This design was run with modified .lib files in place of the original ASAP7 PDK's. Gate delays, capacitances and power were changed (see the excerpt below), so these are not the results of the original ASAP7. The PDK's .lef, .gds and wire RC files are unchanged.

===== src/rtl/cmd_fifo_writer_if.sv =====
// cmd_fifo_writer_if: request handshake and FIFO write port bundle for cmd_fifo_writer.
interface cmd_fifo_writer_if #(
    parameter int WIDTH     = 16,
    parameter int ADDR_W    = 12,
    parameter int REQ_LEN_W = 8
);
    logic                 req_valid;
    logic                 req_ready;
    logic                 req_wr;
    logic [ADDR_W-1:0]    req_addr;
    logic [REQ_LEN_W-1:0] req_len;
    logic                 busy;
    logic                 done;
    logic                 WrEn;
    logic [WIDTH-1:0]     Data;
    logic                 Full;
    logic [15:0]          stall_cnt;
    modport master (
        output req_valid, req_wr, req_addr, req_len, Full,
        input  req_ready, busy, done, WrEn, Data, stall_cnt
    );
    modport slave (
        input  req_valid, req_wr, req_addr, req_len, Full,
        output req_ready, busy, done, WrEn, Data, stall_cnt
    );
endinterface


===== src/rtl/cmd_fifo_writer.sv =====
// cmd_fifo_writer: splits transfer requests into aligned bursts and pushes one command word per burst.
// Optional Full-stall counter enabled by CMD_FIFO_WRITER_STALL_CNT_EN.
module cmd_fifo_writer #(
    parameter int WIDTH     = 16,
    parameter int ADDR_W    = 12,
    parameter int LEN_W     = 3,
    parameter int MAX_BURST = 8,
    parameter int REQ_LEN_W = 8
) (
    input logic WrClk,
    input logic Reset,
    cmd_fifo_writer_if.slave bus
);
    if (WIDTH != 1 + ADDR_W + LEN_W) begin : g_bad_width
        $error("cmd_fifo_writer: WIDTH must equal 1+ADDR_W+LEN_W");
    end
    if (MAX_BURST < 1 || (MAX_BURST & (MAX_BURST - 1)) != 0 || MAX_BURST > (1 << LEN_W)) begin : g_bad_burst
        $error("cmd_fifo_writer: MAX_BURST must be a power of two no larger than 2**LEN_W");
    end
    localparam int CW = (REQ_LEN_W > LEN_W ? REQ_LEN_W : LEN_W) + 1;
    typedef enum logic {IDLE, SEND} state_t;
    state_t               state, state_d;
    logic                 op;
    logic [ADDR_W-1:0]    cur_addr;
    logic [REQ_LEN_W-1:0] remaining;
    logic                 done_zero;
    logic [CW-1:0]        room, chunk;
    logic                 accept, push, last;
    // Beats left before the next MAX_BURST-aligned boundary bound each burst.
    assign room   = CW'(MAX_BURST) - CW'(cur_addr % MAX_BURST);
    assign chunk  = (CW'(remaining) < room) ? CW'(remaining) : room;
    assign last   = chunk == CW'(remaining);
    assign accept = (state == IDLE) && bus.req_valid;
    always_comb begin
        push          = (state == SEND) && !bus.Full;
        state_d       = (state == IDLE) ? ((accept && bus.req_len != '0) ? SEND : IDLE)
                                        : ((push && last) ? IDLE : SEND);
        bus.req_ready = state == IDLE;
        bus.busy      = state == SEND;
        bus.WrEn      = push;
        bus.done      = done_zero || (push && last);
        bus.Data      = (state == SEND) ? {op, cur_addr, LEN_W'(chunk - 1'b1)} : '0;
    end
    always_ff @(posedge WrClk or posedge Reset) begin
        if (Reset) begin
            state     <= IDLE;
            op        <= 1'b0;
            cur_addr  <= '0;
            remaining <= '0;
            done_zero <= 1'b0;
        end else begin
            state     <= state_d;
            done_zero <= accept && bus.req_len == '0;
            if (accept) begin
                op        <= bus.req_wr;
                cur_addr  <= bus.req_addr;
                remaining <= bus.req_len;
            end else if (push) begin
                cur_addr  <= cur_addr + ADDR_W'(chunk);
                remaining <= remaining - REQ_LEN_W'(chunk);
            end
        end
    end
`ifdef CMD_FIFO_WRITER_STALL_CNT_EN
    logic [15:0] stall_q;
    always_ff @(posedge WrClk or posedge Reset) begin
        if (Reset) stall_q <= '0;
        else if (state == SEND && bus.Full && stall_q != 16'hFFFF) stall_q <= stall_q + 1'b1;
    end
    assign bus.stall_cnt = stall_q;
`else
    assign bus.stall_cnt = '0;
`endif
endmodule


===== src/flat_wrapper.sv =====
// flat-port wrapper written by rule: the top's interface ports become plain ports
module cmd_fifo_writer_flat 
#(
    parameter int WIDTH     = 16,
    parameter int ADDR_W    = 12,
    parameter int LEN_W     = 3,
    parameter int MAX_BURST = 8,
    parameter int REQ_LEN_W = 8
)
  (WrClk, Reset, bus_req_valid, bus_req_wr, bus_req_addr, bus_req_len, bus_Full, bus_req_ready, bus_busy, bus_done, bus_WrEn, bus_Data, bus_stall_cnt);
  cmd_fifo_writer_if #(.WIDTH(WIDTH), .ADDR_W(ADDR_W), .REQ_LEN_W(REQ_LEN_W)) bus_i ();
  input logic WrClk;
  input logic Reset;
  input wire logic [$bits(bus_i.req_valid)-1:0] bus_req_valid;
  input wire logic [$bits(bus_i.req_wr)-1:0] bus_req_wr;
  input wire logic [$bits(bus_i.req_addr)-1:0] bus_req_addr;
  input wire logic [$bits(bus_i.req_len)-1:0] bus_req_len;
  input wire logic [$bits(bus_i.Full)-1:0] bus_Full;
  output wire logic [$bits(bus_i.req_ready)-1:0] bus_req_ready;
  output wire logic [$bits(bus_i.busy)-1:0] bus_busy;
  output wire logic [$bits(bus_i.done)-1:0] bus_done;
  output wire logic [$bits(bus_i.WrEn)-1:0] bus_WrEn;
  output wire logic [$bits(bus_i.Data)-1:0] bus_Data;
  output wire logic [$bits(bus_i.stall_cnt)-1:0] bus_stall_cnt;
  assign bus_i.req_valid = bus_req_valid;
  assign bus_i.req_wr = bus_req_wr;
  assign bus_i.req_addr = bus_req_addr;
  assign bus_i.req_len = bus_req_len;
  assign bus_i.Full = bus_Full;
  assign bus_req_ready = bus_i.req_ready;
  assign bus_busy = bus_i.busy;
  assign bus_done = bus_i.done;
  assign bus_WrEn = bus_i.WrEn;
  assign bus_Data = bus_i.Data;
  assign bus_stall_cnt = bus_i.stall_cnt;
  cmd_fifo_writer #(.WIDTH(WIDTH), .ADDR_W(ADDR_W), .LEN_W(LEN_W), .MAX_BURST(MAX_BURST), .REQ_LEN_W(REQ_LEN_W)) u_core (.WrClk(WrClk), .Reset(Reset), .bus(bus_i));
endmodule

===== config.mk =====
export PLATFORM = asap7
export DESIGN_NAME = cmd_fifo_writer_flat
export DESIGN_NICKNAME = d
export VERILOG_FILES = /design/src/rtl/cmd_fifo_writer_if.sv /design/src/rtl/cmd_fifo_writer.sv /design/src/flat_wrapper.sv
export SDC_FILE = /design/constraint.sdc
export NUM_CORES = 1
export LEC_CHECK = 0
export ABC_CLOCK_PERIOD_IN_PS = 230
export BUFFER_PORTS_ARGS = -buffer_cell BUFx4_ASAP7_75t_R
export CAP_MARGIN = 40
export CORE_MARGIN = 2
export CORE_UTILIZATION = 49
export CORNER = TC
export CTS_CLUSTER_DIAMETER = 15
export DETAILED_ROUTE_END_ITERATION = 10
export PLACE_DENSITY = 0.79
export SYNTH_ARGS = -nofsm -noshare
export SYNTH_HDL_FRONTEND = slang
export SYNTH_SLANG_ARGS = --single-unit
export TC_NLDM_LIB_FILES = /design/modified/asap7sc7p5t_AO_RVT_TT_nldm_211120.lib /design/modified/asap7sc7p5t_INVBUF_RVT_TT_nldm_220122.lib /design/modified/asap7sc7p5t_OA_RVT_TT_nldm_211120.lib /design/modified/asap7sc7p5t_SIMPLE_RVT_TT_nldm_211120.lib /design/modified/asap7sc7p5t_SEQ_RVT_TT_nldm_220123.lib

===== constraint.sdc =====
# times in ps, capacitances in fF
create_clock -name WrClk -period 230 [get_ports WrClk]
set_input_delay 46 -clock WrClk [delete_from_list [all_inputs] [get_ports WrClk]]
set_output_delay 46 -clock WrClk [all_outputs]
set_load 1 [all_outputs]

===== asap7_excerpts/config.mk =====
# From asap7/config.mk (excerpt)
# The design's config.mk overrides what is set with ?=.
export DONT_USE_CELLS          = *x1p*_ASAP7* *xp*_ASAP7*
export DONT_USE_CELLS          += SDF* ICG*
export IO_PLACER_H             ?= M4
export IO_PLACER_V             ?= M5
export MIN_ROUTING_LAYER       ?= M2
export MIN_CLK_ROUTING_LAYER   ?= M4
export MAX_ROUTING_LAYER       ?= M7

===== asap7_excerpts/tech.lef =====
# From asap7/lef/asap7_tech_1x_201209.lef (excerpt)
LAYER M1
  TYPE ROUTING ;
  DIRECTION VERTICAL ;
  PITCH 0.036 ;
  WIDTH 0.018 ;
END M1
LAYER M2
  TYPE ROUTING ;
  DIRECTION HORIZONTAL ;
  WIDTH 0.018 ;
  PITCH 0.045 0.036 ;
END M2
LAYER M3
  TYPE ROUTING ;
  DIRECTION VERTICAL ;
  PITCH 0.036 ;
  WIDTH 0.018 ;
END M3
LAYER M4
  TYPE ROUTING ;
  DIRECTION HORIZONTAL ;
  PITCH 0.048 ;
  WIDTH 0.024 ;
END M4
LAYER M5
  TYPE ROUTING ;
  DIRECTION VERTICAL ;
  PITCH 0.048 ;
  WIDTH 0.024 ;
END M5
LAYER M6
  TYPE ROUTING ;
  DIRECTION HORIZONTAL ;
  PITCH 0.064 ;
  WIDTH 0.032 ;
END M6
LAYER M7
  TYPE ROUTING ;
  DIRECTION VERTICAL ;
  PITCH 0.064 ;
  WIDTH 0.032 ;
  TYPE ROUTING ;
  DIRECTION VERTICAL ;
END M7
# From asap7/lef/asap7sc7p5t_28_R_1x_220121a.lef (excerpt)
SITE asap7sc7p5t
  CLASS CORE ;
  SIZE 0.054 BY 0.270 ;
END asap7sc7p5t

===== asap7_excerpts/setRC.tcl =====
# From asap7/setRC.tcl (excerpt)
# kohm/um and fF/um, for estimates until the routed wires are extracted.
set_layer_rc -layer M2 -resistance 4.62311E-02 -capacitance 1.84542E-01
set_layer_rc -layer M3 -resistance 3.63251E-02 -capacitance 1.53955E-01
set_layer_rc -layer M4 -resistance 2.03083E-02 -capacitance 1.89434E-01
set_layer_rc -layer M5 -resistance 1.93005E-02 -capacitance 1.71593E-01
set_layer_rc -layer M6 -resistance 1.18619E-02 -capacitance 1.76146E-01
set_layer_rc -layer M7 -resistance 1.25311E-02 -capacitance 1.47030E-01
set_wire_rc -signal -resistance 3.23151E-02 -capacitance 1.73323E-01
set_wire_rc -clock -resistance 5.13971E-02 -capacitance 1.44549E-01

===== asap7_excerpts/modified/cells.lib =====
/* modified .lib (not the original values) */
/* Excerpt of the modified library that the flow read. It holds, for a selection of cell families,
   the type with the most total area after synthesis of the first run. It also covers part of the
   worst setup path after synthesis of the first run. Some of that path's arcs have their delay
   table, with only the index points near the path's slews and loads. Where several tables fit an
   arc's edges, the slowest sets its delay; tables that set no delay on this path are left out.
   Further tables are examples, with their first few index points only. Units and nominal
   conditions, the same in each file, are given once. Other cells, attributes and tables are
   omitted. */
/* /design/modified/asap7sc7p5t_AO_RVT_TT_nldm_211120.lib (modified) */
library (asap7sc7p5t_AO_RVT_TT_nldm_211120) {
  delay_model : table_lookup;
  capacitive_load_unit (1,ff);
  leakage_power_unit : "1pW";
  time_unit : "1ps";
  voltage_unit : "1V";
  nom_voltage : 0.7;
  lu_table_template (delay_template_7x7_x1) {
    variable_1 : input_net_transition;
    variable_2 : total_output_net_capacitance;
  }
  power_lut_template (power_template_7x7_x1) {
    variable_1 : input_transition_time;
    variable_2 : total_output_net_capacitance;
  }
  cell (AO21x1_ASAP7_75t_R) {
    area : 0.08748;
    leakage_power () {
      value : 72.7998;
    }
    pin (Y) {
      direction : output;
      function : "(A1 * A2) + (B)";
      internal_power () {
        related_pin : "B";
        when : "(!A1 * !A2)";
        rise_power (power_template_7x7_x1) {
          index_1 ("5, 10, 20");
          index_2 ("0.72, 1.44");
          values ( \
            "0.124319, 0.129305", \
            "0.119202, 0.123907", \
            "0.114188, 0.118153" \
          );
        }
      }
    }
    pin (A1) {
      direction : input;
      capacitance : 0.550465;
      rise_capacitance : 0.550465;
      fall_capacitance : 0.542004;
    }
    pin (A2) {
      direction : input;
      capacitance : 0.56432;
      rise_capacitance : 0.56432;
      fall_capacitance : 0.563914;
    }
    pin (B) {
      direction : input;
      capacitance : 0.56503;
      rise_capacitance : 0.558865;
      fall_capacitance : 0.56503;
    }
  }
  cell (AO221x1_ASAP7_75t_R) {
    area : 0.1458;
    pin (Y) {
      direction : output;
      function : "(A1 * A2) + (B1 * B2) + (C)";
      timing () {
        related_pin : "B1";
        timing_sense : positive_unate;
        timing_type : combinational;
        when : "(A1 * !A2 * B2 * !C)";
        cell_fall (delay_template_7x7_x1) {
          index_1 ("5, 10");
          index_2 ("0.72, 1.44");
          values ( \
            "20.433, 23.1637", \
            "21.3856, 24.1075" \
          );
        }
      }
    }
    pin (A1) {
      direction : input;
      capacitance : 0.467191;
      rise_capacitance : 0.460272;
      fall_capacitance : 0.467191;
    }
    pin (A2) {
      direction : input;
      capacitance : 0.43323;
      rise_capacitance : 0.431038;
      fall_capacitance : 0.43323;
    }
    pin (B1) {
      direction : input;
      capacitance : 0.512658;
      rise_capacitance : 0.512469;
      fall_capacitance : 0.512658;
    }
    pin (B2) {
      direction : input;
      capacitance : 0.480104;
      rise_capacitance : 0.480104;
      fall_capacitance : 0.474611;
    }
    pin (C) {
      direction : input;
      capacitance : 0.476841;
      rise_capacitance : 0.470499;
      fall_capacitance : 0.476841;
    }
  }
}
/* /design/modified/asap7sc7p5t_INVBUF_RVT_TT_nldm_220122.lib (modified) */
library (asap7sc7p5t_INVBUF_RVT_TT_nldm_211120) {
  lu_table_template (delay_template_7x7_x1) {
    variable_1 : input_net_transition;
    variable_2 : total_output_net_capacitance;
  }
  power_lut_template (power_template_7x7_x1) {
    variable_1 : input_transition_time;
    variable_2 : total_output_net_capacitance;
  }
  cell (BUFx2_ASAP7_75t_R) {
    area : 0.0729;
    leakage_power () {
      value : 95.4982;
    }
    pin (Y) {
      direction : output;
      function : "A";
      internal_power () {
        related_pin : "A";
        rise_power (power_template_7x7_x1) {
          index_1 ("5, 10, 20");
          index_2 ("1.44, 2.88, 5.76");
          values ( \
            "0.182483, 0.191209, 0.199089", \
            "0.178655, 0.186657, 0.195581", \
            "0.170689, 0.175797, 0.181527" \
          );
        }
      }
    }
    pin (A) {
      direction : input;
      capacitance : 0.464823;
      rise_capacitance : 0.464823;
      fall_capacitance : 0.46478;
    }
  }
  cell (BUFx6f_ASAP7_75t_R) {
    area : 0.1458;
    pin (Y) {
      direction : output;
      function : "A";
      timing () {
        related_pin : "A";
        timing_sense : positive_unate;
        timing_type : combinational;
        cell_rise (delay_template_7x7_x1) {
          index_1 ("10, 20, 40");
          index_2 ("2.88, 5.76, 11.52, 23.04");
          values ( \
            "8.04575, 9.22984, 11.3165, 15.2104", \
            "9.66549, 10.8448, 12.9228, 16.8132", \
            "12.108, 13.3234, 15.4243, 19.3341" \
          );
        }
      }
    }
    pin (A) {
      direction : input;
      capacitance : 1.0465;
      rise_capacitance : 1.04547;
      fall_capacitance : 1.0465;
    }
  }
  cell (INVx1_ASAP7_75t_R) {
    area : 0.04374;
    leakage_power () {
      value : 51.6704;
    }
    pin (Y) {
      direction : output;
      function : "!A";
      timing () {
        related_pin : "A";
        timing_sense : negative_unate;
        timing_type : combinational;
        cell_fall (delay_template_7x7_x1) {
          index_1 ("10, 20, 40, 80");
          index_2 ("1.44, 2.88");
          values ( \
            "4.9782, 7.27003", \
            "6.55341, 9.01683", \
            "8.73307, 12.0458", \
            "11.6218, 16.2663" \
          );
        }
      }
    }
    pin (A) {
      direction : input;
      capacitance : 0.582732;
      rise_capacitance : 0.582732;
      fall_capacitance : 0.582468;
    }
  }
}
/* /design/modified/asap7sc7p5t_OA_RVT_TT_nldm_211120.lib (modified) */
library (asap7sc7p5t_OA_RVT_TT_nldm_211120) {
  lu_table_template (delay_template_7x7_x1) {
    variable_1 : input_net_transition;
    variable_2 : total_output_net_capacitance;
  }
  cell (OA21x2_ASAP7_75t_R) {
    area : 0.10206;
    leakage_power () {
      value : 136.923;
    }
    pin (Y) {
      direction : output;
      function : "(A1 * B) + (A2 * B)";
      timing () {
        related_pin : "A1";
        timing_sense : positive_unate;
        timing_type : combinational;
        cell_rise (delay_template_7x7_x1) {
          index_1 ("5, 10, 20");
          index_2 ("1.44, 2.88, 5.76");
          values ( \
            "15.7762, 18.5345, 23.3221", \
            "16.9137, 19.6702, 24.4518", \
            "19.3896, 22.1042, 26.8942" \
          );
        }
      }
    }
    pin (A1) {
      direction : input;
      capacitance : 0.604606;
      rise_capacitance : 0.596388;
      fall_capacitance : 0.604606;
    }
    pin (A2) {
      direction : input;
      capacitance : 0.637531;
      rise_capacitance : 0.636477;
      fall_capacitance : 0.637531;
    }
    pin (B) {
      direction : input;
      capacitance : 0.624193;
      rise_capacitance : 0.624193;
      fall_capacitance : 0.615971;
    }
  }
}
/* /design/modified/asap7sc7p5t_SIMPLE_RVT_TT_nldm_211120.lib (modified) */
library (asap7sc7p5t_SIMPLE_RVT_TT_nldm_211120) {
  lu_table_template (delay_template_7x7_x1) {
    variable_1 : input_net_transition;
    variable_2 : total_output_net_capacitance;
  }
  cell (AND2x2_ASAP7_75t_R) {
    area : 0.08748;
    leakage_power () {
      value : 68.9016;
    }
    pin (Y) {
      direction : output;
      function : "(A * B)";
      timing () {
        related_pin : "A";
        timing_sense : positive_unate;
        timing_type : combinational;
        cell_fall (delay_template_7x7_x1) {
          index_1 ("10, 20, 40, 80");
          index_2 ("1.44, 2.88");
          values ( \
            "12.3833, 14.2236", \
            "14.4892, 16.263", \
            "18.2743, 20.0992", \
            "23.9455, 25.905" \
          );
        }
      }
    }
    pin (A) {
      direction : input;
      capacitance : 0.405994;
      rise_capacitance : 0.405994;
      fall_capacitance : 0.394887;
    }
    pin (B) {
      direction : input;
      capacitance : 0.44211;
      rise_capacitance : 0.441861;
      fall_capacitance : 0.44211;
    }
  }
  cell (FAx1_ASAP7_75t_R) {
    area : 0.20412;
    leakage_power () {
      value : 123.07;
    }
    pin (CON) {
      direction : output;
      function : "(!A * !B) + (!A * !CI) + (!B * !CI)";
      timing () {
        related_pin : "B";
        timing_sense : negative_unate;
        timing_type : combinational;
        when : "(!A * CI)";
        cell_rise (delay_template_7x7_x1) {
          index_1 ("10, 20");
          index_2 ("0.72, 1.44");
          values ( \
            "20.0494, 25.3566", \
            "22.9058, 28.263" \
          );
        }
      }
    }
    pin (SN) {
      direction : output;
      function : "(A * B * !CI) + (A * !B * CI) + (!A * B * CI) + (!A * !B * !CI)";
    }
    pin (A) {
      direction : input;
      capacitance : 1.88177;
      rise_capacitance : 1.87799;
      fall_capacitance : 1.88177;
    }
    pin (B) {
      direction : input;
      capacitance : 2.05661;
      rise_capacitance : 2.05574;
      fall_capacitance : 2.05661;
    }
    pin (CI) {
      direction : input;
      capacitance : 1.53929;
      rise_capacitance : 1.53707;
      fall_capacitance : 1.53929;
    }
  }
  cell (NAND2x1_ASAP7_75t_R) {
    area : 0.08748;
    leakage_power () {
      value : 92.1479;
    }
    pin (Y) {
      direction : output;
      function : "(!A) + (!B)";
      timing () {
        related_pin : "A";
        timing_sense : negative_unate;
        timing_type : combinational;
        cell_rise (delay_template_7x7_x1) {
          index_1 ("5, 10");
          index_2 ("0.72, 1.44");
          values ( \
            "7.78283, 10.006", \
            "9.06937, 11.3655" \
          );
        }
      }
    }
    pin (A) {
      direction : input;
      capacitance : 0.802048;
      rise_capacitance : 0.802048;
      fall_capacitance : 0.772717;
    }
    pin (B) {
      direction : input;
      capacitance : 0.802168;
      rise_capacitance : 0.800963;
      fall_capacitance : 0.802168;
    }
  }
  cell (NOR2x1_ASAP7_75t_R) {
    area : 0.08748;
    leakage_power () {
      value : 54.1614;
    }
    pin (Y) {
      direction : output;
      function : "(!A * !B)";
      timing () {
        related_pin : "A";
        timing_sense : negative_unate;
        timing_type : combinational;
        cell_rise (delay_template_7x7_x1) {
          index_1 ("5, 10");
          index_2 ("0.72, 1.44, 2.88");
          values ( \
            "7.21701, 9.39869, 13.6966", \
            "8.38622, 10.5851, 14.9054" \
          );
        }
      }
    }
    pin (A) {
      direction : input;
      capacitance : 1.0314;
      rise_capacitance : 0.992655;
      fall_capacitance : 1.0314;
    }
    pin (B) {
      direction : input;
      capacitance : 1.0477;
      rise_capacitance : 1.0477;
      fall_capacitance : 1.04515;
    }
  }
  cell (OR3x1_ASAP7_75t_R) {
    area : 0.08748;
    pin (Y) {
      direction : output;
      function : "(A) + (B) + (C)";
      timing () {
        related_pin : "A";
        timing_sense : positive_unate;
        timing_type : combinational;
        cell_fall (delay_template_7x7_x1) {
          index_1 ("10, 20");
          index_2 ("0.72, 1.44");
          values ( \
            "15.8035, 17.925", \
            "17.497, 19.6133" \
          );
        }
      }
    }
    pin (A) {
      direction : input;
      capacitance : 0.514613;
      rise_capacitance : 0.514613;
      fall_capacitance : 0.512788;
    }
    pin (B) {
      direction : input;
      capacitance : 0.481164;
      rise_capacitance : 0.471316;
      fall_capacitance : 0.481164;
    }
    pin (C) {
      direction : input;
      capacitance : 0.481413;
      rise_capacitance : 0.470647;
      fall_capacitance : 0.481413;
    }
  }
  cell (OR4x1_ASAP7_75t_R) {
    area : 0.10206;
    leakage_power () {
      value : 78.1677;
    }
    pin (Y) {
      direction : output;
      function : "(A) + (B) + (C) + (D)";
    }
    pin (A) {
      direction : input;
      capacitance : 0.518672;
      rise_capacitance : 0.518672;
      fall_capacitance : 0.515473;
    }
    pin (B) {
      direction : input;
      capacitance : 0.480114;
      rise_capacitance : 0.470734;
      fall_capacitance : 0.480114;
    }
    pin (C) {
      direction : input;
      capacitance : 0.476566;
      rise_capacitance : 0.467215;
      fall_capacitance : 0.476566;
    }
    pin (D) {
      direction : input;
      capacitance : 0.493492;
      rise_capacitance : 0.482669;
      fall_capacitance : 0.493492;
    }
  }
  cell (TIEHIx1_ASAP7_75t_R) {
    area : 0.04374;
    leakage_power () {
      value : 0.552405;
    }
    pin (H) {
      direction : output;
      function : "1";
    }
  }
  cell (XNOR2x2_ASAP7_75t_R) {
    area : 0.16038;
    leakage_power () {
      value : 149.018;
    }
    pin (Y) {
      direction : output;
      function : "(A * B) + (!A * !B)";
      timing () {
        related_pin : "A";
        timing_sense : positive_unate;
        timing_type : combinational;
        when : "B";
        cell_rise (delay_template_7x7_x1) {
          index_1 ("5, 10, 20");
          index_2 ("1.44, 2.88, 5.76");
          values ( \
            "15.194, 17.7582, 22.1617", \
            "15.9951, 18.559, 22.9634", \
            "17.5549, 20.1103, 24.4984" \
          );
        }
      }
    }
    pin (A) {
      direction : input;
      capacitance : 0.739218;
      rise_capacitance : 0.735979;
      fall_capacitance : 0.739218;
    }
    pin (B) {
      direction : input;
      capacitance : 0.714664;
      rise_capacitance : 0.714664;
      fall_capacitance : 0.635185;
    }
  }
}
/* /design/modified/asap7sc7p5t_SEQ_RVT_TT_nldm_220123.lib (modified) */
library (asap7sc7p5t_SEQ_RVT_TT_nldm_220123) {
  lu_table_template (delay_template_7x7) {
    variable_1 : input_net_transition;
    variable_2 : total_output_net_capacitance;
  }
  power_lut_template (passive_power_template_7x1) {
    variable_1 : input_transition_time;
  }
  cell (DFFASRHQNx1_ASAP7_75t_R) {
    area : 0.37908;
    leakage_power () {
      value : 271.242;
    }
    pin (QN) {
      direction : output;
      function : "IQN";
      timing () {
        related_pin : "CLK";
        timing_sense : non_unate;
        timing_type : rising_edge;
        cell_rise (delay_template_7x7) {
          index_1 ("5, 10, 20");
          index_2 ("2.88, 5.76");
          values ( \
            "33.8008, 41.1365", \
            "34.6998, 42.036", \
            "36.4488, 43.7824" \
          );
        }
      }
    }
    pin (CLK) {
      direction : input;
      capacitance : 0.449012;
      rise_capacitance : 0.449012;
      fall_capacitance : 0.447263;
      internal_power () {
        when : "(!D * !RESETN * !SETN * !QN)";
        rise_power (passive_power_template_7x1) {
          index_1 ("5, 10");
          values ( \
            "0.275024, 0.272031" \
          );
        }
      }
    }
    pin (D) {
      direction : input;
      capacitance : 0.544829;
      rise_capacitance : 0.544829;
      fall_capacitance : 0.541992;
    }
    pin (RESETN) {
      direction : input;
      capacitance : 0.717596;
      rise_capacitance : 0.717596;
      fall_capacitance : 0.715204;
    }
    pin (SETN) {
      direction : input;
      capacitance : 1.04707;
      rise_capacitance : 1.04492;
      fall_capacitance : 1.04707;
    }
    ff (IQN,IQNN) {
      clear : "!SETN";
      clocked_on : "CLK";
      next_state : "!D";
      preset : "!RESETN";
    }
  }
}

(results with the modified .lib)
* Use of the excerpt's cells after synthesis of the first run
Instances and area:
- DFFASRHQNx1 | count 23, area of all instances 8.719 um^2
- BUFx2 | count 27, area of all instances 1.968 um^2
- AO21x1 | count 22, area of all instances 1.925 um^2
- AND2x2 | count 21, area of all instances 1.837 um^2
- NOR2x1 | count 20, area of all instances 1.750 um^2
- XNOR2x2 | count 10, area of all instances 1.604 um^2
- OA21x2 | count 11, area of all instances 1.123 um^2
- OR4x1 | count 8, area of all instances 0.816 um^2
- INVx1 | count 16, area of all instances 0.700 um^2
- NAND2x1 | count 7, area of all instances 0.612 um^2
- OR3x1 | count 6, area of all instances 0.525 um^2
- AO221x1 | count 3, area of all instances 0.437 um^2
- BUFx6f | count 2, area of all instances 0.292 um^2
- FAx1 | count 1, area of all instances 0.204 um^2
- TIEHIx1 | count 1, area of all instances 0.044 um^2
- types not in the excerpt (22) | count 54, area of all instances 6.896 um^2
- all cells | count 232, area of all instances 29.452 um^2

* Worst setup path after synthesis of the first run, arc by arc
OpenSTA, ideal clock, no wires.
Launch: kind register to register, launch clock arrival 0.0 ps
Arcs:
- DFFASRHQNx1 | pins CLK to QN, edges rise to rise, slew at the input 0.0 ps, load 2.92 fF, cell delay 33.0 ps
- BUFx6f | pins A to Y, edges rise to rise, slew at the input 20.6 ps, load 7.41 fF, cell delay 11.5 ps
- OA22x2 | pins B2 to Y, edges rise to rise, slew at the input 7.5 ps, load 0.60 fF, cell delay 15.3 ps
- OA21x2 | pins A1 to Y, edges rise to rise, slew at the input 6.5 ps, load 2.76 fF, cell delay 18.7 ps
- OAI21x1 | pins A2 to Y, edges rise to fall, slew at the input 13.4 ps, load 5.59 fF, cell delay 18.0 ps
- AND2x2 | pins A to Y, edges fall to fall, slew at the input 29.9 ps, load 0.57 fF, cell delay 15.3 ps
- AO21x1 | pins B to Y, edges fall to fall, slew at the input 4.4 ps, load 2.06 fF, cell delay 19.7 ps
- FAx1 | pins B to CON, edges fall to rise, slew at the input 14.0 ps, load 0.58 fF, cell delay 20.2 ps
- INVx1 | pins A to Y, edges rise to fall, slew at the input 30.0 ps, load 2.60 fF, cell delay 10.0 ps
- OR3x1 | pins A to Y, edges fall to fall, slew at the input 11.6 ps, load 0.51 fF, cell delay 15.5 ps
- AO221x1 | pins B1 to Y, edges fall to fall, slew at the input 6.2 ps, load 1.26 fF, cell delay 22.7 ps
- AND4x1 | pins C to Y, edges fall to fall, slew at the input 12.1 ps, load 0.87 fF, cell delay 10.6 ps
- AOI211x1 | pins B to Y, edges fall to rise, slew at the input 5.5 ps, load 0.54 fF, cell delay 9.1 ps
At the end point: data arrival time 219.5 ps, data required time 218.0 ps, setup slack -1.5 ps

(results with the modified .lib)
==> flow_metrics.py, run 1 <==
metrics = {
    "status": {
        "status": "finished with violations",
        "violations": "setup timing",
    },
    "detailed_routing": {
        "ant_nets": 0,
        "drt_iter0_drc": 55,
        "viasPerCell": 6.56,
        "drtPass1Iterations": 4,
        "drt_wl_total_um": 729,
        "vias": 2459,
        "route.detailed.drc": 0,
        "wire_per_inst_um": 1.94,
    },
    "power": {
        "leakage_uw": 0.0215,
        "max-vdd-ir-drop_mv": 7.89,
        "power.density_nw_per_um2": 30800,
        "finalPower_uw": 1180,
    },
    "synthesis": {
        "synth_top_area_share_pct": 29.6,
        "ys_ff_latch": 23,
        "synth_area_per_cell_um2": 0.127,
        "ys.flop_type": "DFFASRHQNx1",
        "async_reset_ff_share_pct": 100,
        "yosysTopAreaCell": "DFFASRHQNx1",
        "yosys-top-cells-area": "DFFASRHQNx1, BUFx2, AO21x1",
        "ys_seq_area_share_pct": 29.6,
        "synth_cell_types": 37,
        "netlist_instances": 232,
        "synth_area_um2": 29.5,
        "yosys_warnings": 1,
    },
    "layout": {
        "final_common_cell": "BUFx4",
        "layout_common_cells": "BUFx4, BUFx3, DFFASRHQNx1, TIEHIx1, AO21x1",
        "antenna_cells": 0,
        "drive_gt1_share_pct": 45.1,
        "fin_nets": 346,
        "instances_no_fill": 375,
        "areaGrowthSynthToFinish_pct": 29.6,
        "stdcell_area_um2": 38.2,
    },
    "placed_design": {
        "portBuffers": 44,
        "dp_hpwl_um": 561,
        "gp_congestion": 0.553,
        "dpl.cell_count": 350,
        "placed_area_um2": 35.8,
    },
    "grt": {
        "first_global_vias": 2252,
        "grt_max_degree": 28,
        "grt_overflow": 0,
        "track_usage_pct": 6.18,
        "grt_first_pass_wirelength_mm": 1.12,
    },
    "sta": {
        "hold_violations": 0,
        "setup_violations": 1,
        "relSlewSlack_pct": 68.0,
        "finalCriticalPeriod_ps": 231,
        "setup_ws_ps": -1.18,
        "skew_ps": 3.16,
        "period_share_pct": 101,
        "slew_viol_final": 0,
        "max_freq_mhz": 4330,
        "worstMarginPinSlew_ps": 102,
        "rsz0062_at_grt": "yes",
        "hold_slack_ps": 37.7,
    },
    "floorplan": {
        "rows": 28,
        "dieHeight_um": 11.8,
        "core_um2": 58.0,
        "num_io_pins": 61,
        "die_width_um": 11.8,
        "floorplan.initialDensity_pct": 50.8,
        "dieArea_um2": 138,
    },
    "setup_path": {
        "start_kind": "flop",
        "cp.required_ps": 184,
        "cp.arrival_ps": 185,
        "end_kind": "output port",
        "worst-setup-path-type": "flop to output port",
        "cp_max_fo": 13,
    },
    "clock_network": {
        "cts-buffers-inserted": 3,
        "clk_latency_ps": 25,
        "cts_tree": "built",
        "htreeDepth": 1,
        "cts_sinks": 23,
        "clkTransAtPathRegs_ps": 23,
        "clockRootBuffer": "BUFx2",
        "cts_buffer_depth": 2,
    },
    "hold_path": {
        "hp-class": "input port to flop",
    },
    "job": {
        "maxCapViolations": 0,
    },
}
## area by class of cell
class	count	area (um2)
Tie cell	39	1.71
Timing Repair Buffer	77	7.63
Tap cell	56	1.63
Fill cell	346	19.8
Clock inverter	1	0.0875
Clock buffer	3	0.219
Inverter	16	0.700
Multi-Input combinational cell	160	17.5
Sequential cell	23	8.72
## state kept, by name, summed over array words and instances, names as in the netlist
name              cells
u_core.op             1
u_core.cur_addr      12
u_core.remaining      8
u_core.done_zero      1
u_core.bus.busy       1
## stage by stage
stage / utilization [%] / setup WS (ps) / TNS, ps
2_1_floorplan: - / -0.628 / -0.628
3_3_place_gp: 61.8 / 14.8 / 0
3_5_place_dp: 61.8 / 11.6 / 0
4_1_cts: 64.7 / 0.191 / 0
5_1_grt: 65.8 / -7.20 / -14.7
6_report: 65.8 / -1.18 / -1.18
## cells by family (layout without fill, tap and decap cells)
group	after synthesis	in the layout	share of synthesized area, %
other	2	39	0.297
adder cells (fa/ha/maj)	1	1	0.693
AND/OR/NAND/NOR	86	86	28.3
buffers and inverters	47	97	10.7
XOR/XNOR	12	12	6.53
AO/OA/AOI/OAI	61	61	23.9
flip-flops	23	23	29.6
## worst paths after layout
kind	slack (ps)	to	cells past startpoint	startpoint
hold / removal	38	u_core.cur_addr[6]	2	bus_req_addr[6]
setup reg to reg	5	u_core.cur_addr[4]	11	u_core.cur_addr[1]
hold reg to reg	41	u_core.op	2	u_core.op
max in group asynchronous	160	u_core.cur_addr[4]	2	Reset
setup / recovery	-1	bus_Data[2]	8	u_core.cur_addr[2]
min in group asynchronous	48	u_core.op	2	Reset
## metal layers
layer	track usage, %	vias up	wire (um)
M1	-	920	-
M2	12.8	1327	244
M3	13.2	173	371
M4	2.47	39	84
M5	1.37	0	28
M6	0	0	0
M7	0	-	0
## timing repair
item                                    CTS  global route
endpoints found under the hold margin     0             0
endpoints found under the setup margin    2             5
hold buffers                              0             0
gates resized for setup                   2             1
pin swaps                                 9            11
setup buffers                            15             7
## where the power goes
part | internal [uW] | switching, uW
combinational | 512 | 346
clock | 16.4 | 39.8
sequential | 204 | 59.6
## cell usage after synthesis (all sizes together) (4+ instances only)
cell       count
INV           16
NAND2          7
DFFASRHQN     23
AND3           9
AO21          23
AND2          21
OAI21          4
OR2            5
AND4           4
AOI21          4
BUF           31
OA211          4
OA21          11
OR3            6
XNOR2         10
NOR2          20
OR4            8
## critical path, stage by stage, from the launching register on
cell and delay [ps]:
DFFASRHQNx1 32, BUFx3 14, AO21x1 20, OA21x2 19, AO221x1 25, NAND2x1 15, OR3x1 12, AOI21x1 7
BUFx4 13
Note: power is estimated with default switching activity, not from simulation.
==> inputs of run 2 (changes only) <==
- CORE_ASPECT_RATIO: default -> 2
(results with the modified .lib)
==> run 2 against run 1 <==
  * The run still ends with setup timing unresolved
  * Hold slack worse by 0.43 ps
  * Global-route usage grew 0.14 points
  * Critical endpoint is now u_core.cur_addr[4]
  * Clock skew decreased by 1.5 ps
  * Highest routed layer unchanged
  * Sequential power hardly changed
  * Design area is 2.0% higher
  * Wire length increased by 4.3%
  * Clock-buffer cell count unchanged
  * Critical path type is now flop to flop
  * Register-to-register slack lost 7 ps
  * Largest cell class unchanged
==> flow_metrics.py, run 2 (synthesis gave the netlist of run 1 again) <==
metrics = {
    "placed_design": {
        "gp_congestion": 0.540,
        "portBuffers": 44,
        "dp_hpwl_um": 557,
    },
    "sta": {
        "rsz0062_at_grt": "yes",
        "period_share_pct": 101,
        "worstMarginPinSlew_ps": 102,
        "slew_viol_final": 0,
        "relSlewSlack_pct": 68.0,
        "hold_slack_ps": 37.3,
        "setup_violations": 4,
        "setup_tns_ps": -5.72,
        "max_freq_mhz": 4310,
        "hold_violations": 0,
        "setup_ws_ps": -2.25,
        "skew_ps": 1.69,
        "finalCriticalPeriod_ps": 232,
    },
    "clock_network": {
        "clockRootBuffer": "BUFx4",
        "htreeDepth": 1,
        "hold_buffers": 0,
        "cts_sinks": 23,
        "clkTransAtPathRegs_ps": 13,
        "cts-buffers-inserted": 3,
        "cts_tree": "built",
        "cts_buffer_depth": 2,
        "clk_latency_ps": 26,
    },
    "layout": {
        "layout_common_cells": "BUFx4, BUFx3, DFFASRHQNx1, TIEHIx1, AO21x1",
        "largestRegisters": "u_core.cur_addr: 12 flops, u_core.remaining: 8 flops",
        "fillerInstances": 335,
        "areaGrowthSynthToFinish_pct": 32.2,
        "final_common_cell": "BUFx4",
        "regMostFlops": "u_core.cur_addr",
        "antenna_cells": 0,
        "fin_nets": 345,
        "drive_gt1_share_pct": 45.3,
        "largest_reg_flops": 12,
    },
    "power": {
        "power.density_nw_per_um2": 30700,
        "max-vdd-ir-drop_mv": 16.5,
        "leakage_uw": 0.0217,
    },
    "grt": {
        "grt_max_degree": 28,
        "track_usage_pct": 6.32,
        "grt_first_pass_wirelength_mm": 1.18,
        "grt_overflow": 0,
        "first_global_vias": 2350,
    },
    "floorplan": {
        "die_width_um": 9.48,
        "floorplan.initialDensity_pct": 50.5,
        "rows": 40,
        "num_io_pins": 61,
        "core_um2": 58.3,
        "dieArea_um2": 142,
        "dieHeight_um": 15.0,
    },
    "detailed_routing": {
        "drt_wl_total_um": 760,
        "vias": 2478,
        "wl_m4_um": 86,
        "wl_m3_um": 413,
        "route.detailed.drc": 0,
        "wire_per_inst_um": 1.91,
        "m2_length_um": 227,
        "drt_iter0_drc": 73,
        "ant_nets": 0,
        "drtPass1Iterations": 4,
        "top_layer": "M5",
        "viasPerCell": 6.23,
    },
    "job": {
        "maxCapViolations": 0,
    },
    "status": {
        "status": "finished with violations",
        "violations": "setup timing",
    },
    "setup_path": {
        "cp_max_fo": 6,
        "worst-setup-path-type": "flop to flop",
        "worst-r2r-setup-slack_ps": -2,
        "cp.required_ps": 247,
        "end_kind": "flop",
        "cp.arrival_ps": 249,
        "start_kind": "flop",
    },
    "hold_path": {
        "hp-class": "input port to flop",
    },
}
==> run 2: cell type report <==
class	count	area, um2	area share, %
well taps	80	2.33	5.99
flip-flops and latches	23	8.72	22.4
multi-input cells	160	17.5	45.1
inverters	16	0.700	1.80
clock inverters	1	0.0583	0.150
tie cells	39	1.71	4.38
clock buffers	3	0.306	0.787
repair buffers	76	7.57	19.4
==> run 2: critical path: stages, from the launching register on <==
cell         delay, ps
DFFASRHQNx1         33
BUFx3               10
OA22x2              17
OA21x2              18
BUFx3                8
OA21x2              23
AO21x1              22
FAx1                20
INVx1               11
OR3x1               17
AO221x1             24
AND4x1              11
AOI211x1             9
==> run 2: timing repair <==
action	CTS	global route
pin swaps	10	9
resized for setup	5	1
endpoints found under the setup margin	2	6
gates cloned	0	0
setup buffers	16	5
==> run 2: final timing paths <==
kind,endpoint,depth (start not counted),startpoint
max,u_core.cur_addr[4],12,u_core.cur_addr[0]
min,u_core.cur_addr[4],3,bus_req_addr[4]
max reg2reg,u_core.cur_addr[4],12,u_core.cur_addr[0]
min reg2reg,u_core.op,2,u_core.op
max in group asynchronous,u_core.remaining[1],2,Reset
min in group asynchronous,u_core.done_zero,2,Reset
==> run 2: where the power goes <==
part	internal [uW]	total [uW]	switching (uW)	leakage (uW)
clock	26.3	63.8	37.6	0.000302
sequential	205	265	59.8	0.00382
combinational	509	864	355	0.0176
total	741	1190	452	0.0217
==> run 2: stage by stage <==
step	instance area [um2]	std cells	util (%)	worst slack [ps]	total power, uW
global placement	36.5	373	62.5	14.6	1010
finish	38.9	398	66.8	-2.25	1190
CTS	38.5	393	66.0	-0.911	1160
detailed placement	36.5	373	62.5	10.0	1020
global route	38.9	398	66.8	-8.33	1240
floorplan	31.1	269	-	-0.628	855
==> run 2: per-layer routing <==
layer	up-vias	track usage (%)
M3	184	14.3
M1	919	-
M7	-	0
M4	43	1.90
M5	0	2.10
M6	0	0
M2	1332	12.0
==> inputs of run 3 (changes only) <==
- ABC_AREA: default -> 1
- PLACE_DENSITY: 0.79 -> 0.78
(results with the modified .lib)
==> run 3 against run 2 <==
  * The flow still finishes with violations (setup timing)
  * Sequential power about the same
  * Hold slack gained 1.0 ps
  * Wire length fell by 0.13%
  * Non-clock buffer count increased by 5
  * Clock-buffer cell count up 1
  * Register-to-register slack worse by 4 ps
  * Sequential share of layout area shrank 1.4 points
  * Via count rose by 2.7%
  * Design area up 6.9%
  * Worst setup slack got worse by 21 ps
  * Critical endpoint is now bus_done
  * Largest power group unchanged
==> flow_metrics.py, run 3 <==
metrics = {
    "status": {
        "status": "finished with violations",
        "violations": "setup timing",
    },
    "placed_design": {
        "dp_hpwl_um": 627,
        "portBuffers": 44,
        "dpl.cell_count": 417,
        "placed_area_um2": 39.5,
        "gp_congestion": 0.509,
    },
    "grt": {
        "grt_overflow": 0,
        "grt_first_pass_wirelength_mm": 1.18,
        "first_global_vias": 2500,
        "grt_max_degree": 27,
        "track_usage_pct": 6.25,
    },
    "floorplan": {
        "dieHeight_um": 15.4,
        "core_um2": 62.2,
        "floorplan.initialDensity_pct": 50.9,
        "num_io_pins": 61,
        "die_width_um": 9.68,
        "rows": 41,
        "dieArea_um2": 149,
    },
    "detailed_routing": {
        "wire_per_inst_um": 1.74,
        "drtPass1Iterations": 3,
        "wl_m4_um": 77,
        "top_layer": "M5",
        "ant_nets": 0,
        "vias": 2545,
        "drt_iter0_drc": 45,
        "wl_m3_um": 412,
        "drt_wl_total_um": 759,
        "route.detailed.drc": 0,
        "viasPerCell": 5.84,
        "m2_length_um": 231,
    },
    "synthesis": {
        "netlist_instances": 261,
        "yosys-top-cells-area": "DFFASRHQNx1, NOR2x1, OAI21x1",
        "synth_cell_types": 38,
        "yosysTopAreaCell": "DFFASRHQNx1",
        "async_reset_ff_share_pct": 100,
        "netlist_top_cells_count": "INVx1, NOR2x1, DFFASRHQNx1, BUFx2",
        "synth_area_per_cell_um2": 0.121,
        "synth_most_common_cell": "INVx1",
        "synth_area_um2": 31.7,
        "yosys_warnings": 1,
        "ys_seq_area_share_pct": 27.5,
        "ys_ff_latch": 23,
        "ys.flop_type": "DFFASRHQNx1",
        "synth_top_area_share_pct": 27.5,
    },
    "setup_path": {
        "r2r-start": "u_core.cur_addr[1]",
        "start_kind": "flop",
        "cp_max_fo": 5,
        "worst-setup-path-type": "flop to output port",
        "crit_path_start": "u_core.cur_addr[1]",
        "rr_worst_depth": 15,
        "worst-r2r-setup-slack_ps": -6,
        "cp.arrival_ps": 208,
        "cp.required_ps": 184,
        "end_kind": "output port",
        "reg2reg_to": "u_core.cur_addr[4]",
    },
    "hold_path": {
        "hp-class": "flop to flop",
        "worstHoldPathCells": 2,
        "worstHoldEndpoint": "u_core.remaining[4]",
        "min_from": "u_core.remaining[4]",
    },
    "layout": {
        "stdcell_area_um2": 41.6,
        "multi_input_area_um2": 19.0,
        "final_common_cell": "BUFx4",
        "largest_reg_flops": 12,
        "fin_nets": 381,
        "utilization_pct": 66.9,
        "instances_no_fill": 436,
        "fillerInstances": 357,
        "final-seq-area_um2": 8.72,
        "regMostFlops": "u_core.cur_addr",
        "antenna_cells": 0,
        "largestRegisters": "u_core.cur_addr: 12 flops, u_core.remaining: 8 flops",
        "layout_common_cells": "BUFx4, BUFx3, INVx1, NOR2x1",
        "areaGrowthSynthToFinish_pct": 31.4,
        "drive_gt1_share_pct": 35.0,
    },
    "sta": {
        "skew_ps": 1.35,
        "rsz0062_at_grt": "yes",
        "period_share_pct": 110,
        "hold_violations": 0,
        "setup_violations": 4,
        "finalCriticalPeriod_ps": 254,
        "max_freq_mhz": 3940,
        "worstMarginPinSlew_ps": 101,
        "setup_ws_ps": -23.5,
        "hold_slack_ps": 38.3,
        "slew_viol_final": 0,
        "relSlewSlack_pct": 68.6,
    },
    "clock_network": {
        "clkTransAtPathRegs_ps": 12,
        "cts_buffer_depth": 2,
        "cts-buffers-inserted": 3,
        "cts_tree": "built",
        "clockRootBuffer": "BUFx4",
        "htreeDepth": 1,
        "cts_sinks": 23,
        "clk_latency_ps": 26,
    },
    "power": {
        "leakage_uw": 0.0228,
        "power.density_nw_per_um2": 37900,
        "max-vdd-ir-drop_mv": 19.7,
    },
    "job": {
        "maxCapViolations": 0,
    },
}
-- run 3: kinds of logic (layout without fill, tap and decap cells) --
group / after synthesis / after routing / share of synthesized area (%)
other cells: 2 / 39 / 0.276
buf+inv: 62 / 118 / 13.2
xor+xnor: 11 / 11 / 5.76
compound gates: 68 / 68 / 23.9
flops: 23 / 23 / 27.5
simple gates: 94 / 94 / 28.7
fa+ha+maj: 1 / 1 / 0.645
-- run 3: cell type report --
| cell class | count | area share (%) |
|---|---|---|
| Multi-Input combinational cell | 174 | 45.6 |
| Sequential cell | 23 | 21.0 |
| Timing Repair Buffer | 81 | 19.0 |
| Tap cell | 82 | 5.75 |
| Tie cell | 39 | 4.10 |
| Inverter | 33 | 3.61 |
| Clock buffer | 4 | 0.911 |
-- run 3: power by group --
part | switching (uW) | internal [uW]
logic | 581 | 668
registers | 59.6 | 202
clock network | 35.9 | 29.7
-- run 3: worst max-delay path by stage --
stage	depth (start not counted)	end
6_report	14	bus_done
2_1_floorplan	15	u_core.cur_addr[4]
5_1_grt	14	bus_done
4_1_cts	14	bus_done
3_3_place_gp	11	bus_Data[2]
3_5_place_dp	11	bus_Data[2]
-- run 3: what timing repair did --
action | 4_1_cts | 5_1_grt
hold buffers | 0 | 0
pin swaps | 10 | 9
resized for setup | 9 | 1
endpoints found under the setup margin | 5 | 7
setup buffers | 8 | 7
-- run 3: routing by layer --
layer  up-vias  global-route usage [%]
M1         983                       -
M2        1375                    10.9
M3         157                    14.1
M4          30                    2.70
M5           0                    2.44
M6           0                       0
M7           -                       0
-- run 3: worst max-delay path, stage by stage, from the launching register on --
cell	delay, ps
DFFASRHQNx1	31
BUFx3	12
AND3x4	15
OAI21x1	13
OAI21x1	12
NAND2x2	11
AND2x4	13
BUFx6f	9
INVx5	3
AND3x4	12
NOR2x1	7
AND5x1	22
INVx1	4
NAND2x1	7
BUFx4f	8
-- run 3: through the flow --
step,setup TNS [ps],power [uW],worst slack [ps]
floorplan,-6.66,1130,-5.23
global placement,-2.88,1400,-2.45
detailed placement,-13.5,1410,-6.00
CTS,-64.2,1550,-22.6
global route,-96.9,1640,-29.2
finish,-67.5,1580,-23.5
